### config.mk
export PLATFORM = asap7
export DESIGN_NAME = dmem_arbiter_flat
export DESIGN_NICKNAME = d
export VERILOG_FILES = /design/src/rtl/dmem_pkg.sv /design/src/rtl/dmem_arbiter_if.sv /design/src/rtl/rr_arb2.sv /design/src/rtl/dmem_arbiter.sv /design/src/flat_wrapper.sv
export SDC_FILE = /design/constraint.sdc
export NUM_CORES = 1
export LEC_CHECK = 0
export BUFFER_PORTS_ARGS = -buffer_cell BUFx2_ASAP7_75t_R
export CAP_MARGIN = 40
export CORE_ASPECT_RATIO = 0.5
export CORE_MARGIN = 1
export CORE_UTILIZATION = 48
export CORNER = WC
export CTS_BUF_LIST = BUFx8_ASAP7_75t_R
export CTS_CLUSTER_SIZE = 24
export DETAILED_ROUTE_END_ITERATION = 16
export PLACE_DENSITY_LB_ADDON = 0.15
export SLEW_MARGIN = 20
export SYNTH_ARGS = -nofsm -noshare
export SYNTH_HDL_FRONTEND = slang
export SYNTH_SLANG_ARGS = --single-unit
### constraint.sdc
# times in ps, capacitances in fF
create_clock -name clk -period 560 [get_ports clk]
set_input_delay 84 -clock clk [delete_from_list [all_inputs] [get_ports clk]]
set_output_delay 84 -clock clk [all_outputs]
set_load 1 [all_outputs]
### src/rtl/dmem_pkg.sv
// Shared constants for the two-port data-memory arbiter: default widths and
// FSM state encoding.
package dmem_pkg;

  localparam int NBITS_DEF    = 31;
  localparam int ADDRSZ_DEF   = 4;
  localparam int LOCK_MAX_DEF = 8;

  typedef logic [1:0] state_t;

  localparam logic [1:0] ST_ARB   = 2'd0;
  localparam logic [1:0] ST_LOCK0 = 2'd1;
  localparam logic [1:0] ST_LOCK1 = 2'd2;

endpackage

### src/rtl/dmem_arbiter_if.sv
// Client-side bundle of the arbiter: two request ports with grant and read
// response signals.
interface dmem_arbiter_if #(
  parameter int NBITS  = dmem_pkg::NBITS_DEF,
  parameter int ADDRSZ = dmem_pkg::ADDRSZ_DEF
);
  // Handshake: a client raises pN_req with we/lock/addr/wdata stable and holds
  // them until pN_gnt is seen high; the access happens at the posedge of that
  // gnt cycle. A read returns pN_rdata with a single-cycle pN_rvalid pulse in
  // the following cycle; pN_rdata holds until the next read.
  logic                     p0_req;
  logic                     p0_we;
  logic                     p0_lock;
  logic        [ADDRSZ:0]   p0_addr;
  logic signed [NBITS:0]    p0_wdata;
  logic                     p0_gnt;
  logic                     p0_rvalid;
  logic signed [NBITS:0]    p0_rdata;

  logic                     p1_req;
  logic                     p1_we;
  logic                     p1_lock;
  logic        [ADDRSZ:0]   p1_addr;
  logic signed [NBITS:0]    p1_wdata;
  logic                     p1_gnt;
  logic                     p1_rvalid;
  logic signed [NBITS:0]    p1_rdata;

  modport master (
    output p0_req, p0_we, p0_lock, p0_addr, p0_wdata,
    output p1_req, p1_we, p1_lock, p1_addr, p1_wdata,
    input  p0_gnt, p0_rvalid, p0_rdata,
    input  p1_gnt, p1_rvalid, p1_rdata
  );

  modport slave (
    input  p0_req, p0_we, p0_lock, p0_addr, p0_wdata,
    input  p1_req, p1_we, p1_lock, p1_addr, p1_wdata,
    output p0_gnt, p0_rvalid, p0_rdata,
    output p1_gnt, p1_rvalid, p1_rdata
  );
endinterface

### src/rtl/rr_arb2.sv
// Two-way round-robin grant selection; last_gnt names the port granted most
// recently, so the other port wins a tie.
module rr_arb2 (
  input  logic req0,
  input  logic req1,
  input  logic last_gnt,
  output logic gnt0,
  output logic gnt1
);

  assign gnt0 = req0 & (~req1 | last_gnt);
  assign gnt1 = req1 & (~req0 | ~last_gnt);

endmodule

### src/rtl/dmem_arbiter.sv
// Two-port arbiter in front of a single-port memory with combinational read:
// round-robin grants, bounded lock ownership and registered read responses.
module dmem_arbiter
  import dmem_pkg::*;
#(
  parameter int NBITS    = NBITS_DEF,
  parameter int ADDRSZ   = ADDRSZ_DEF,
  parameter int LOCK_MAX = LOCK_MAX_DEF
) (
  input  logic                   clk,
  input  logic                   rst,
  dmem_arbiter_if.slave          bus,
  output logic                   mem_write_ena,
  output logic        [ADDRSZ:0] mem_addr,
  output logic signed [NBITS:0]  mem_data_wr,
  input  logic signed [NBITS:0]  mem_data_rd,
  output state_t                 dbg_state
);

  localparam int CW       = $clog2(LOCK_MAX + 1);
  localparam bit CAN_LOCK = (LOCK_MAX > 1);

  state_t        state, state_nxt;
  logic          last_gnt, last_nxt;
  logic [CW-1:0] cnt, cnt_nxt, cnt_inc;
  logic          req0_m, req1_m, gnt0, gnt1;

  // A locked owner masks the other port out of arbitration; reset masks both.
  assign req0_m = bus.p0_req & ~rst & (state != ST_LOCK1);
  assign req1_m = bus.p1_req & ~rst & (state != ST_LOCK0);

  rr_arb2 u_rr (
    .req0     (req0_m),
    .req1     (req1_m),
    .last_gnt (last_gnt),
    .gnt0     (gnt0),
    .gnt1     (gnt1)
  );

  assign bus.p0_gnt = gnt0;
  assign bus.p1_gnt = gnt1;
  assign dbg_state  = state;
  assign cnt_inc    = cnt + CW'(1);

  always_comb begin
    mem_write_ena = 1'b0;
    mem_addr      = '0;
    mem_data_wr   = '0;
    if (gnt0) begin
      mem_write_ena = bus.p0_we;
      mem_addr      = bus.p0_addr;
      mem_data_wr   = bus.p0_wdata;
    end else if (gnt1) begin
      mem_write_ena = bus.p1_we;
      mem_addr      = bus.p1_addr;
      mem_data_wr   = bus.p1_wdata;
    end
  end

  always_comb begin
    state_nxt = state;
    cnt_nxt   = cnt;
    last_nxt  = last_gnt;
    if (gnt0) last_nxt = 1'b0;
    if (gnt1) last_nxt = 1'b1;
    case (state)
      ST_ARB: begin
        if (CAN_LOCK && ((gnt0 && bus.p0_lock) || (gnt1 && bus.p1_lock))) begin
          state_nxt = gnt1 ? ST_LOCK1 : ST_LOCK0;
          cnt_nxt   = CW'(1);
        end
      end
      ST_LOCK0: begin
        // Stay only while the owner keeps locking and has budget left.
        if (gnt0 && bus.p0_lock && (cnt_inc != CW'(LOCK_MAX))) begin
          cnt_nxt = cnt_inc;
        end else begin
          state_nxt = ST_ARB;
          cnt_nxt   = '0;
        end
      end
      ST_LOCK1: begin
        if (gnt1 && bus.p1_lock && (cnt_inc != CW'(LOCK_MAX))) begin
          cnt_nxt = cnt_inc;
        end else begin
          state_nxt = ST_ARB;
          cnt_nxt   = '0;
        end
      end
      default: begin
        state_nxt = ST_ARB;
        cnt_nxt   = '0;
      end
    endcase
  end

  always_ff @(posedge clk) begin
    if (rst) begin
      state         <= ST_ARB;
      last_gnt      <= 1'b1;
      cnt           <= '0;
      bus.p0_rvalid <= 1'b0;
      bus.p1_rvalid <= 1'b0;
      bus.p0_rdata  <= '0;
      bus.p1_rdata  <= '0;
    end else begin
      state         <= state_nxt;
      last_gnt      <= last_nxt;
      cnt           <= cnt_nxt;
      bus.p0_rvalid <= gnt0 & ~bus.p0_we;
      bus.p1_rvalid <= gnt1 & ~bus.p1_we;
      if (gnt0 && !bus.p0_we) bus.p0_rdata <= mem_data_rd;
      if (gnt1 && !bus.p1_we) bus.p1_rdata <= mem_data_rd;
    end
  end

endmodule

### src/flat_wrapper.sv
// flat-port wrapper written by rule: the top's interface ports become plain ports
module dmem_arbiter_flat import dmem_pkg::*;
#(
  parameter int NBITS    = NBITS_DEF,
  parameter int ADDRSZ   = ADDRSZ_DEF,
  parameter int LOCK_MAX = LOCK_MAX_DEF
)
  (clk, rst, mem_write_ena, mem_addr, mem_data_wr, mem_data_rd, dbg_state, bus_p0_req, bus_p0_we, bus_p0_lock, bus_p0_addr, bus_p0_wdata, bus_p1_req, bus_p1_we, bus_p1_lock, bus_p1_addr, bus_p1_wdata, bus_p0_gnt, bus_p0_rvalid, bus_p0_rdata, bus_p1_gnt, bus_p1_rvalid, bus_p1_rdata);
  dmem_arbiter_if #(.NBITS(NBITS), .ADDRSZ(ADDRSZ)) bus_i ();
  input  logic clk;
  input  logic rst;
  output logic mem_write_ena;
  output logic        [ADDRSZ:0] mem_addr;
  output logic signed [NBITS:0] mem_data_wr;
  input  logic signed [NBITS:0] mem_data_rd;
  output state_t dbg_state;
  input wire logic [$bits(bus_i.p0_req)-1:0] bus_p0_req;
  input wire logic [$bits(bus_i.p0_we)-1:0] bus_p0_we;
  input wire logic [$bits(bus_i.p0_lock)-1:0] bus_p0_lock;
  input wire logic [$bits(bus_i.p0_addr)-1:0] bus_p0_addr;
  input wire logic [$bits(bus_i.p0_wdata)-1:0] bus_p0_wdata;
  input wire logic [$bits(bus_i.p1_req)-1:0] bus_p1_req;
  input wire logic [$bits(bus_i.p1_we)-1:0] bus_p1_we;
  input wire logic [$bits(bus_i.p1_lock)-1:0] bus_p1_lock;
  input wire logic [$bits(bus_i.p1_addr)-1:0] bus_p1_addr;
  input wire logic [$bits(bus_i.p1_wdata)-1:0] bus_p1_wdata;
  output wire logic [$bits(bus_i.p0_gnt)-1:0] bus_p0_gnt;
  output wire logic [$bits(bus_i.p0_rvalid)-1:0] bus_p0_rvalid;
  output wire logic [$bits(bus_i.p0_rdata)-1:0] bus_p0_rdata;
  output wire logic [$bits(bus_i.p1_gnt)-1:0] bus_p1_gnt;
  output wire logic [$bits(bus_i.p1_rvalid)-1:0] bus_p1_rvalid;
  output wire logic [$bits(bus_i.p1_rdata)-1:0] bus_p1_rdata;
  assign bus_i.p0_req = bus_p0_req;
  assign bus_i.p0_we = bus_p0_we;
  assign bus_i.p0_lock = bus_p0_lock;
  assign bus_i.p0_addr = bus_p0_addr;
  assign bus_i.p0_wdata = bus_p0_wdata;
  assign bus_i.p1_req = bus_p1_req;
  assign bus_i.p1_we = bus_p1_we;
  assign bus_i.p1_lock = bus_p1_lock;
  assign bus_i.p1_addr = bus_p1_addr;
  assign bus_i.p1_wdata = bus_p1_wdata;
  assign bus_p0_gnt = bus_i.p0_gnt;
  assign bus_p0_rvalid = bus_i.p0_rvalid;
  assign bus_p0_rdata = bus_i.p0_rdata;
  assign bus_p1_gnt = bus_i.p1_gnt;
  assign bus_p1_rvalid = bus_i.p1_rvalid;
  assign bus_p1_rdata = bus_i.p1_rdata;
  dmem_arbiter #(.NBITS(NBITS), .ADDRSZ(ADDRSZ), .LOCK_MAX(LOCK_MAX)) u_core (.clk(clk), .rst(rst), .bus(bus_i), .mem_write_ena(mem_write_ena), .mem_addr(mem_addr), .mem_data_wr(mem_data_wr), .mem_data_rd(mem_data_rd), .dbg_state(dbg_state));
endmodule
==> results_dict.tcl, run 1 <==
set metrics [dict create \
    final_cell_mix "BUFx2 (225), DFFHQNx1 (73), INVx1 (71)" \
    yosys_most_used_dff "DFFHQNx1" \
    synth.area.top_cells "DFFHQNx1 (39%), OA211x2 (14%), OR2x2 (10%), AO22x1 (9.4%), BUFx2 (7.8%)" \
    intPower_mw 0.240 \
    totalWireLength_um 1300 \
    synth_seq_cells 73 \
    outcome "completed" \
    maxCapViolCount 0 \
    clk_latency_ps 75 \
    synth_comb_area_leader "compound AO/OA/AOI/OAI gates" \
    p_leak_nw 933 \
    period_minus_slack_ps 534 \
    row_count 27 \
    htree_num_levels 3 \
    regArea_um2 21.3 \
    grt_max_degree 68 \
    power_density_nw_per_um2 4850 \
    synth.avg_cell_area_um2 0.122 \
    hold_viol 0 \
    routed_via_density 6.59 \
    skew_ps 3.75 \
    port_buffers 221 \
    min_path_type "in2reg" \
    syn_to_final_growth_pct 24.5 \
    pin_count 222 \
    setup_violations 0 \
    grt_usage_pct 9.83 \
    cts_tree "done" \
    irDropWorstVdd_v 0.00153 \
    core_area_um2 109 \
    final_common_cell "BUFx2" \
    place_hpwl_um 1010 \
    drcViolationCount 0 \
    setup_tns_ps 0 \
    grt_pass1_vias 4366 \
    drtIter0Drc 104 \
    fmaxAchievable_ghz 1.87 \
    seq_area_frac_synth_pct 39.2 \
    yosys_warnings 1 \
    initial_core_util_pct 49.7 \
    synth_simple_gate_area_share_pct 14.5 \
    wl_per_cell_um 1.99 \
    synth_top_area_share_pct 39.2 \
    vias 4314 \
    layout.nets 710 \
    rsz0062_at_grt "false" \
    path_class "reg2out" \
    die_x_um 17.0 \
    clk_pin_slew_ps 22 \
    synth_compound_area_share_pct 26.1 \
    fp.dieH_um 9.52 \
    p_sw_share_pct 26.5 \
    p_sw_mw 0.0868 \
    final_max_slew_viol_count 0 \
    placed_area_um2 65.4 \
    nFillCells 612 \
    cts_buffer_depth 2 \
    total_power_mw 0.328 \
    fin_crit_sh_pct 95.3 \
    synth_fa_ha_area_share_pct 0.241 \
    pwr-share-seq_pct 44.5 \
    final_core_util_pct 61.8 \
    worst_pin_slew_ps 212 \
    start_kind "flop" \
    numCtsBuffers 9 \
    ant_nets 0 \
    grt_pass1_wl_um 2010 \
    end_kind "primary output" \
    p_comb_share_pct 25.7 \
    async_reset_ff_share_pct 0 \
    required_ps 476 \
    path_max_fanout 30 \
    m4_length_um 182 \
    synth_cells 447 \
    multi_input_area_um2 22.3 \
    synth_area_um2 54.3 \
    stdcell_area_um2 67.7 \
    firstDrtPassIters 4 \
    synth_xor_area_share_pct 0.295 \
    clkPwrFrac_pct 29.8 \
    overflow 0 \
    worst_ep_arrival_time_ps 450 \
    drive_gt1_share_pct 64.4 \
    gp_congestion 0.642 \
    hold_buffers 0 \
    n_antenna_cell 0 \
    cts_root_buf "BUFx8" \
    synth_top_area_cell "DFFHQNx1" \
    cts_sinks 73 \
    cts_setup_buffers 0 \
    dr_wl_m3_um 544 \
    drt-m2-wl_um 449 \
    slew_headroom_pct 33.8 \
    synth_cell_types 27 \
    die-area_um2 162 \
    syn_nets 561 \
]
final cells by class:
cell class / count / share of cell area (%)
Inverter: 75 / 4.96
Sequential cell: 73 / 31.5
Clock inverter: 5 / 0.517
Clock buffer: 11 / 2.84
Tap cell: 54 / 2.33
Multi-Input combinational cell: 207 / 33.0
Timing Repair Buffer: 230 / 24.9
power by group through the flow:
stage	Sequential [mW]	Clock, mW	Combinational, mW
finish	0.146	0.0978	0.0843
global route	0.146	0.103	0.0893
CTS	0.146	0.0992	0.0850
detailed placement	0.150	0	0.0847
global placement	0.150	0	0.0844
floorplan	0.148	0	0.0623
stage by stage:
stage | setup WS (ps) | instances | hold WS (ps)
final | 26.1 | 655 | 37.8
after global routing | 6.69 | 655 | 36.7
after CTS | 5.77 | 655 | 36.6
after detailed placement | 70.2 | 639 | 88.0
after global placement | 76.2 | 639 | 88.3
after floorplan | 120 | 447 | 80.5
worst max-delay path: stages (launching register included):
cell and delay, ps:
DFFHQNx1 118, INVx2 32, AO22x1 52, AOI21x1 21
BUFx3 55, AO22x1 56, BUFx2 33
routing by layer:
layer | up-vias | GRT usage, % | share of wire [%]
M7 | - | 0 | 0
M3 | 329 | 17.8 | 42
M4 | 135 | 7.05 | 14
M5 | 0 | 5.79 | 9.5
M2 | 2134 | 18.2 | 35
M1 | 1716 | - | -
M6 | 0 | 0 | 0
cells by family (layout without fill, tap and decap cells):
logic type | count (synthesis) | count (layout)
flops | 73 | 73
buf+inv | 167 | 321
xor+xnor | 1 | 1
compound gates | 116 | 116
fa+ha+maj | 1 | 1
simple gates | 89 | 89
state kept, by name, indices dropped and copies added (netlist names):
register              cells
u_core.bus.p1_rdata      32
u_core.bus.p1_rvalid      1
u_core.bus.p0_rdata      32
u_core.last_gnt           1
u_core.cnt                4
u_core.bus.p0_rvalid      1
u_core.dbg_state          2
cell usage after synthesis (2+ instances only):
master	count
DFFHQNx1	73
INVx1	72
OR2x2	65
OA211x2	64
BUFx2	58
AO22x1	39
BUFx3	31
AND3x1	8
NAND2x1	8
AO21x1	5
BUFx6f	3
AND2x2	2
AOI21x1	2
INVx2	2
OA21x2	2
OR3x1	2
what timing repair did:
item,4_1_cts,5_1_grt
hold endpoints to repair,0,0
setup endpoints to repair,0,29
resized for setup,0,2
worst paths after layout:
| check | slack, ps | depth (start not counted) | start | to |
|---|---|---|---|---|
| worst max register to register | 101 | 6 | u_core.dbg_state[0] | u_core.bus.p1_rdata[16] |
| worst max-delay path | 26 | 6 | u_core.dbg_state[0] | mem_data_wr[27] |
| worst min register to register | 89 | 2 | u_core.cnt[3] | u_core.cnt[3] |
| worst min-delay path | 38 | 2 | rst | u_core.cnt[0] |
(Power assumes the default switching activity.)
==> run 2: changes to the inputs <==
CORE_UTILIZATION = 52   (was 48)
clock period = 660 ps   (was 560 ps; I/O delays follow)
==> results_dict.tcl, run 2 (synthesized netlist as in run 1, its figures left out) <==
set metrics [dict create \
    cts_setup_buffers 0 \
    grt_pass1_wl_um 2070 \
    p_leak_nw 930 \
    end_kind "primary output" \
    grt_max_degree 61 \
    critPathMostFrequentCell "BUFx2" \
    numCtsBuffers 9 \
    firstDrtPassIters 4 \
    port_buffers 221 \
    setup_tns_ps 0 \
    maxCapViolCount 0 \
    clk_pin_slew_ps 23 \
    cts_sinks 73 \
    row_count 26 \
    start_kind "flop" \
    irDropWorstVdd_v 0.00170 \
    overflow 0 \
    place_hpwl_um 1070 \
    vias 4349 \
    drtIter0Drc 109 \
    totalWireLength_um 1360 \
    fin_crit_sh_pct 91.9 \
    power_density_nw_per_um2 4020 \
    wl_per_cell_um 2.08 \
    intPower_mw 0.197 \
    hold_viol 0 \
    worst_ep_arrival_time_ps 507 \
    max_stage_delay_ps 108 \
    cpLargestDelayFamily "buffers and inverters" \
    routed_via_density 6.68 \
    syn_to_final_growth_pct 24.1 \
    pin_count 222 \
    cp_num_buf_inv 4 \
    pre_cts_slack_ps 110 \
    core_area_um2 101 \
    final_max_slew_viol_count 0 \
    fp.dieH_um 9.23 \
    required_ps 561 \
    htree_num_levels 3 \
    final_common_cell "BUFx2" \
    p_comb_share_pct 26.6 \
    ant_nets 0 \
    reg_top3 "u_core.bus.p0_rdata x32, u_core.bus.p1_rdata x32, u_core.cnt x4" \
    hold_buffers 0 \
    p_sw_mw 0.0738 \
    rsz0062_at_grt "false" \
    initial_core_util_pct 53.7 \
    drive_gt1_share_pct 64.3 \
    grt_pass1_vias 4333 \
    die_x_um 16.5 \
    cts_resized 0 \
    outcome "completed" \
    setup_violations 0 \
    gp_congestion 0.644 \
    crit_slowest_cell "DFFHQNx1" \
    path_class "reg2out" \
    fin_ws_ps 53.5 \
    clkPwrFrac_pct 27.8 \
    path_cells "INVx3 > MAJx2 > INVx1 > AND3x1 > BUFx2 > AO22x1 > BUFx2" \
    skew_ps 4.10 \
    cts_root_buf "BUFx8" \
    clk_latency_ps 75 \
    path_max_fanout 39 \
    layout.nets 709 \
    min_path_type "in2reg" \
    fmaxAchievable_ghz 1.65 \
    final_cell_mix "BUFx2 (226), DFFHQNx1 (73), INVx1 (71)" \
    cts_tree "done" \
    slew_headroom_pct 45.3 \
    nFillCells 554 \
    p_sw_share_pct 27.2 \
    worst_pin_slew_ps 175 \
    period_minus_slack_ps 606 \
    cts_buffer_depth 2 \
    drcViolationCount 0 \
    n_antenna_cell 0 \
    grt_usage_pct 10.9 \
    pwr-share-seq_pct 45.6 \
    die-area_um2 152 \
]
[run 2: cell types whose count changed in the layout (fill, tap and decap cells not counted), sizes merged]
cell / change
INV: +1
BUF: -3
[run 2: layout make-up]
cell class | instances | area (µm²) | share of cell area, %
multi-input cells | 207 | 22.3 | 33.1
flip-flops and latches | 73 | 21.3 | 31.6
repair buffers | 229 | 17.0 | 25.2
inverters | 75 | 3.35 | 4.97
clock buffers | 9 | 1.57 | 2.33
well taps | 52 | 1.52 | 2.25
clock inverters | 6 | 0.423 | 0.627
[run 2: power groups by stage]
stage,logic (mW),clock network [mW],registers (mW)
after floorplan,0.0529,0,0.126
after global placement,0.0716,0,0.127
after detailed placement,0.0720,0,0.127
after CTS,0.0722,0.0765,0.124
after global routing,0.0761,0.0800,0.124
final,0.0722,0.0754,0.124
[run 2: path summary, 6_finish.rpt]
| kind | start | end | slack (ps) | cells after the start |
|---|---|---|---|---|
| worst max-delay path | u_core.dbg_state[1] | mem_data_wr[21] | 54 | 7 |
| worst min-delay path | rst | u_core.cnt[0] | 52 | 2 |
| worst max register to register | u_core.dbg_state[1] | u_core.bus.p0_rdata[18] | 172 | 6 |
| worst min register to register | u_core.cnt[3] | u_core.cnt[3] | 92 | 2 |
[run 2: worst reg2reg max path, delay by kind of cell (launching register included)]
| family | cells | stage delay (ps) |
|---|---|---|
| fa+ha+maj | 1 | 48 |
| simple gates | 2 | 155 |
| buf+inv | 2 | 117 |
| flops | 1 | 108 |
| compound gates | 1 | 53 |
[run 2: per-stage QoR]
stage               instances  hold WS, ps  cell area [µm²]  utilization (%)  power (mW)
global placement          634         88.6             65.1             64.3       0.199
finish                    651         52.4             67.5             66.7       0.271
floorplan                 447         85.6             54.3                -       0.179
global route              651         49.6             67.5             66.7       0.280
CTS                       649         50.3             67.1             66.3       0.273
detailed placement        634         91.3             65.1             64.3       0.199
[run 2: per-layer routing]
metal / track usage, % / wire [µm] / vias up
M2: 19.8 / 439 / 2128
M4: 7.84 / 206 / 133
M3: 20.6 / 594 / 373
M6: 0 / 0 / 0
M5: 5.69 / 116 / 2
M7: 0 / 0 / -
M1: - / - / 1713
==> run 3: changes to the inputs <==
PLACE_DENSITY = 0.89   (was default)
PLACE_DENSITY_LB_ADDON = default   (was 0.15)
==> results_dict.tcl, run 3 (synthesized netlist as in run 1, its figures left out) <==
set metrics [dict create \
    syn_to_final_growth_pct 23.8 \
    clk_pin_slew_ps 24 \
    final_core_util_pct 66.5 \
    numCtsBuffers 9 \
    core_area_um2 101 \
    htree_num_levels 3 \
    total_power_mw 0.274 \
    setup_violations 0 \
    layout.nets 708 \
    cts_buffer_depth 2 \
    end_kind "primary output" \
    worst_ep_arrival_time_ps 511 \
    cts_tree "done" \
    hold_buffers 0 \
    start_kind "flop" \
    cts_sinks 73 \
    clk_latency_ps 76 \
    fin_crit_sh_pct 92.5 \
    fmaxAchievable_ghz 1.64 \
    n_antenna_cell 0 \
    path_max_fanout 39 \
    drcViolationCount 0 \
    p_sw_mw 0.0760 \
    vias 4370 \
    overflow 0 \
    die-area_um2 152 \
    cts_resized 0 \
    cts_root_buf "BUFx8" \
    outcome "completed" \
    required_ps 561 \
    stdcell_area_um2 67.3 \
    final_common_cell "BUFx2" \
    placed_area_um2 65.1 \
    grt_max_degree 56 \
    p_comb_share_pct 26.0 \
    drtIter0Drc 100 \
    grt_pass1_vias 4282 \
    period_minus_slack_ps 610 \
    maxCapViolCount 0 \
    totalWireLength_um 1290 \
    ant_nets 0 \
    initial_core_util_pct 53.7 \
    gp_congestion 0.620 \
    pin_count 222 \
    wl_per_cell_um 1.98 \
    place_hpwl_um 1020 \
    rsz0062_at_grt "false" \
    grt_usage_pct 10.3 \
    pwr-share-seq_pct 45.2 \
    nFillCells 529 \
    p_sw_share_pct 27.7 \
    worst_pin_slew_ps 225 \
    final_max_slew_viol_count 0 \
    final_cell_mix "BUFx2 (227), DFFHQNx1 (73), INVx1 (71)" \
    cts_setup_buffers 0 \
    skew_ps 4.75 \
    firstDrtPassIters 4 \
    slew_headroom_pct 29.7 \
    irDropWorstVdd_v 0.00129 \
    power_density_nw_per_um2 4080 \
    setup_tns_ps 0 \
    hold_viol 0 \
    port_buffers 221 \
    routed_via_density 6.71 \
    path_class "reg2out" \
    row_count 26 \
    clkPwrFrac_pct 28.9 \
    drive_gt1_share_pct 64.3 \
    reg_top3 "u_core.bus.p0_rdata x32, u_core.bus.p1_rdata x32, u_core.cnt x4" \
    fp.dieH_um 9.23 \
    intPower_mw 0.197 \
    min_path_type "in2reg" \
    die_x_um 16.5 \
    p_leak_nw 924 \
    grt_pass1_wl_um 2000 \
]
## run 3: metal layers
metal / global-route usage, % / vias up / share of wire [%] / wire length, µm
M1: - / 1712 / - / -
M2: 18.4 / 2119 / 30 / 386
M3: 19.5 / 370 / 45 / 578
M4: 6.34 / 169 / 14 / 177
M5: 6.78 / 0 / 11 / 144
M6: 0 / 0 / 0 / 0
M7: 0 / - / 0 / 0
## run 3: final cells by class
type | count | area (µm²) | area share (%)
clock inverters | 7 | 0.554 | 0.824
inverters | 75 | 3.35 | 4.99
flip-flops and latches | 73 | 21.3 | 31.6
multi-input cells | 207 | 22.3 | 33.2
clock buffers | 9 | 1.57 | 2.34
repair buffers | 228 | 16.6 | 24.7
well taps | 52 | 1.52 | 2.25
## run 3: metrics by stage
stage	hold WS [ps]	std cells	setup slack (ps)
2_1_floorplan	85.6	447	205
3_3_place_gp	87.9	635	119
3_5_place_dp	89.7	635	113
4_1_cts	48.0	651	59.2
5_1_grt	45.9	651	35.6
6_report	48.4	651	49.7
## run 3: path summary, 6_finish.rpt
kind / from / end / slack, ps / cells after the start
setup / recovery: u_core.dbg_state[1] / mem_data_wr[13] / 50 / 7
hold reg to reg: u_core.cnt[3] / u_core.cnt[3] / 90 / 2
hold / removal: rst / u_core.cnt[0] / 48 / 2
setup reg to reg: u_core.dbg_state[0] / u_core.bus.p1_rdata[26] / 178 / 6
## run 3: critical path: stages (launching register included)
cell and delay [ps]:
DFFHQNx1 107, INVx3 31, MAJx2 47, INVx1 14, AND3x1 35, BUFx2 85
AO22x1 71, BUFx2 33
## run 3: power groups by stage
| stage | Sequential [mW] | Combinational, mW | Clock (mW) |
|---|---|---|---|
| 2_1_floorplan | 0.126 | 0.0529 | 0 |
| 3_3_place_gp | 0.127 | 0.0707 | 0 |
| 3_5_place_dp | 0.127 | 0.0714 | 0 |
| 4_1_cts | 0.124 | 0.0716 | 0.0797 |
| 5_1_grt | 0.124 | 0.0751 | 0.0832 |
| 6_report | 0.124 | 0.0712 | 0.0791 |
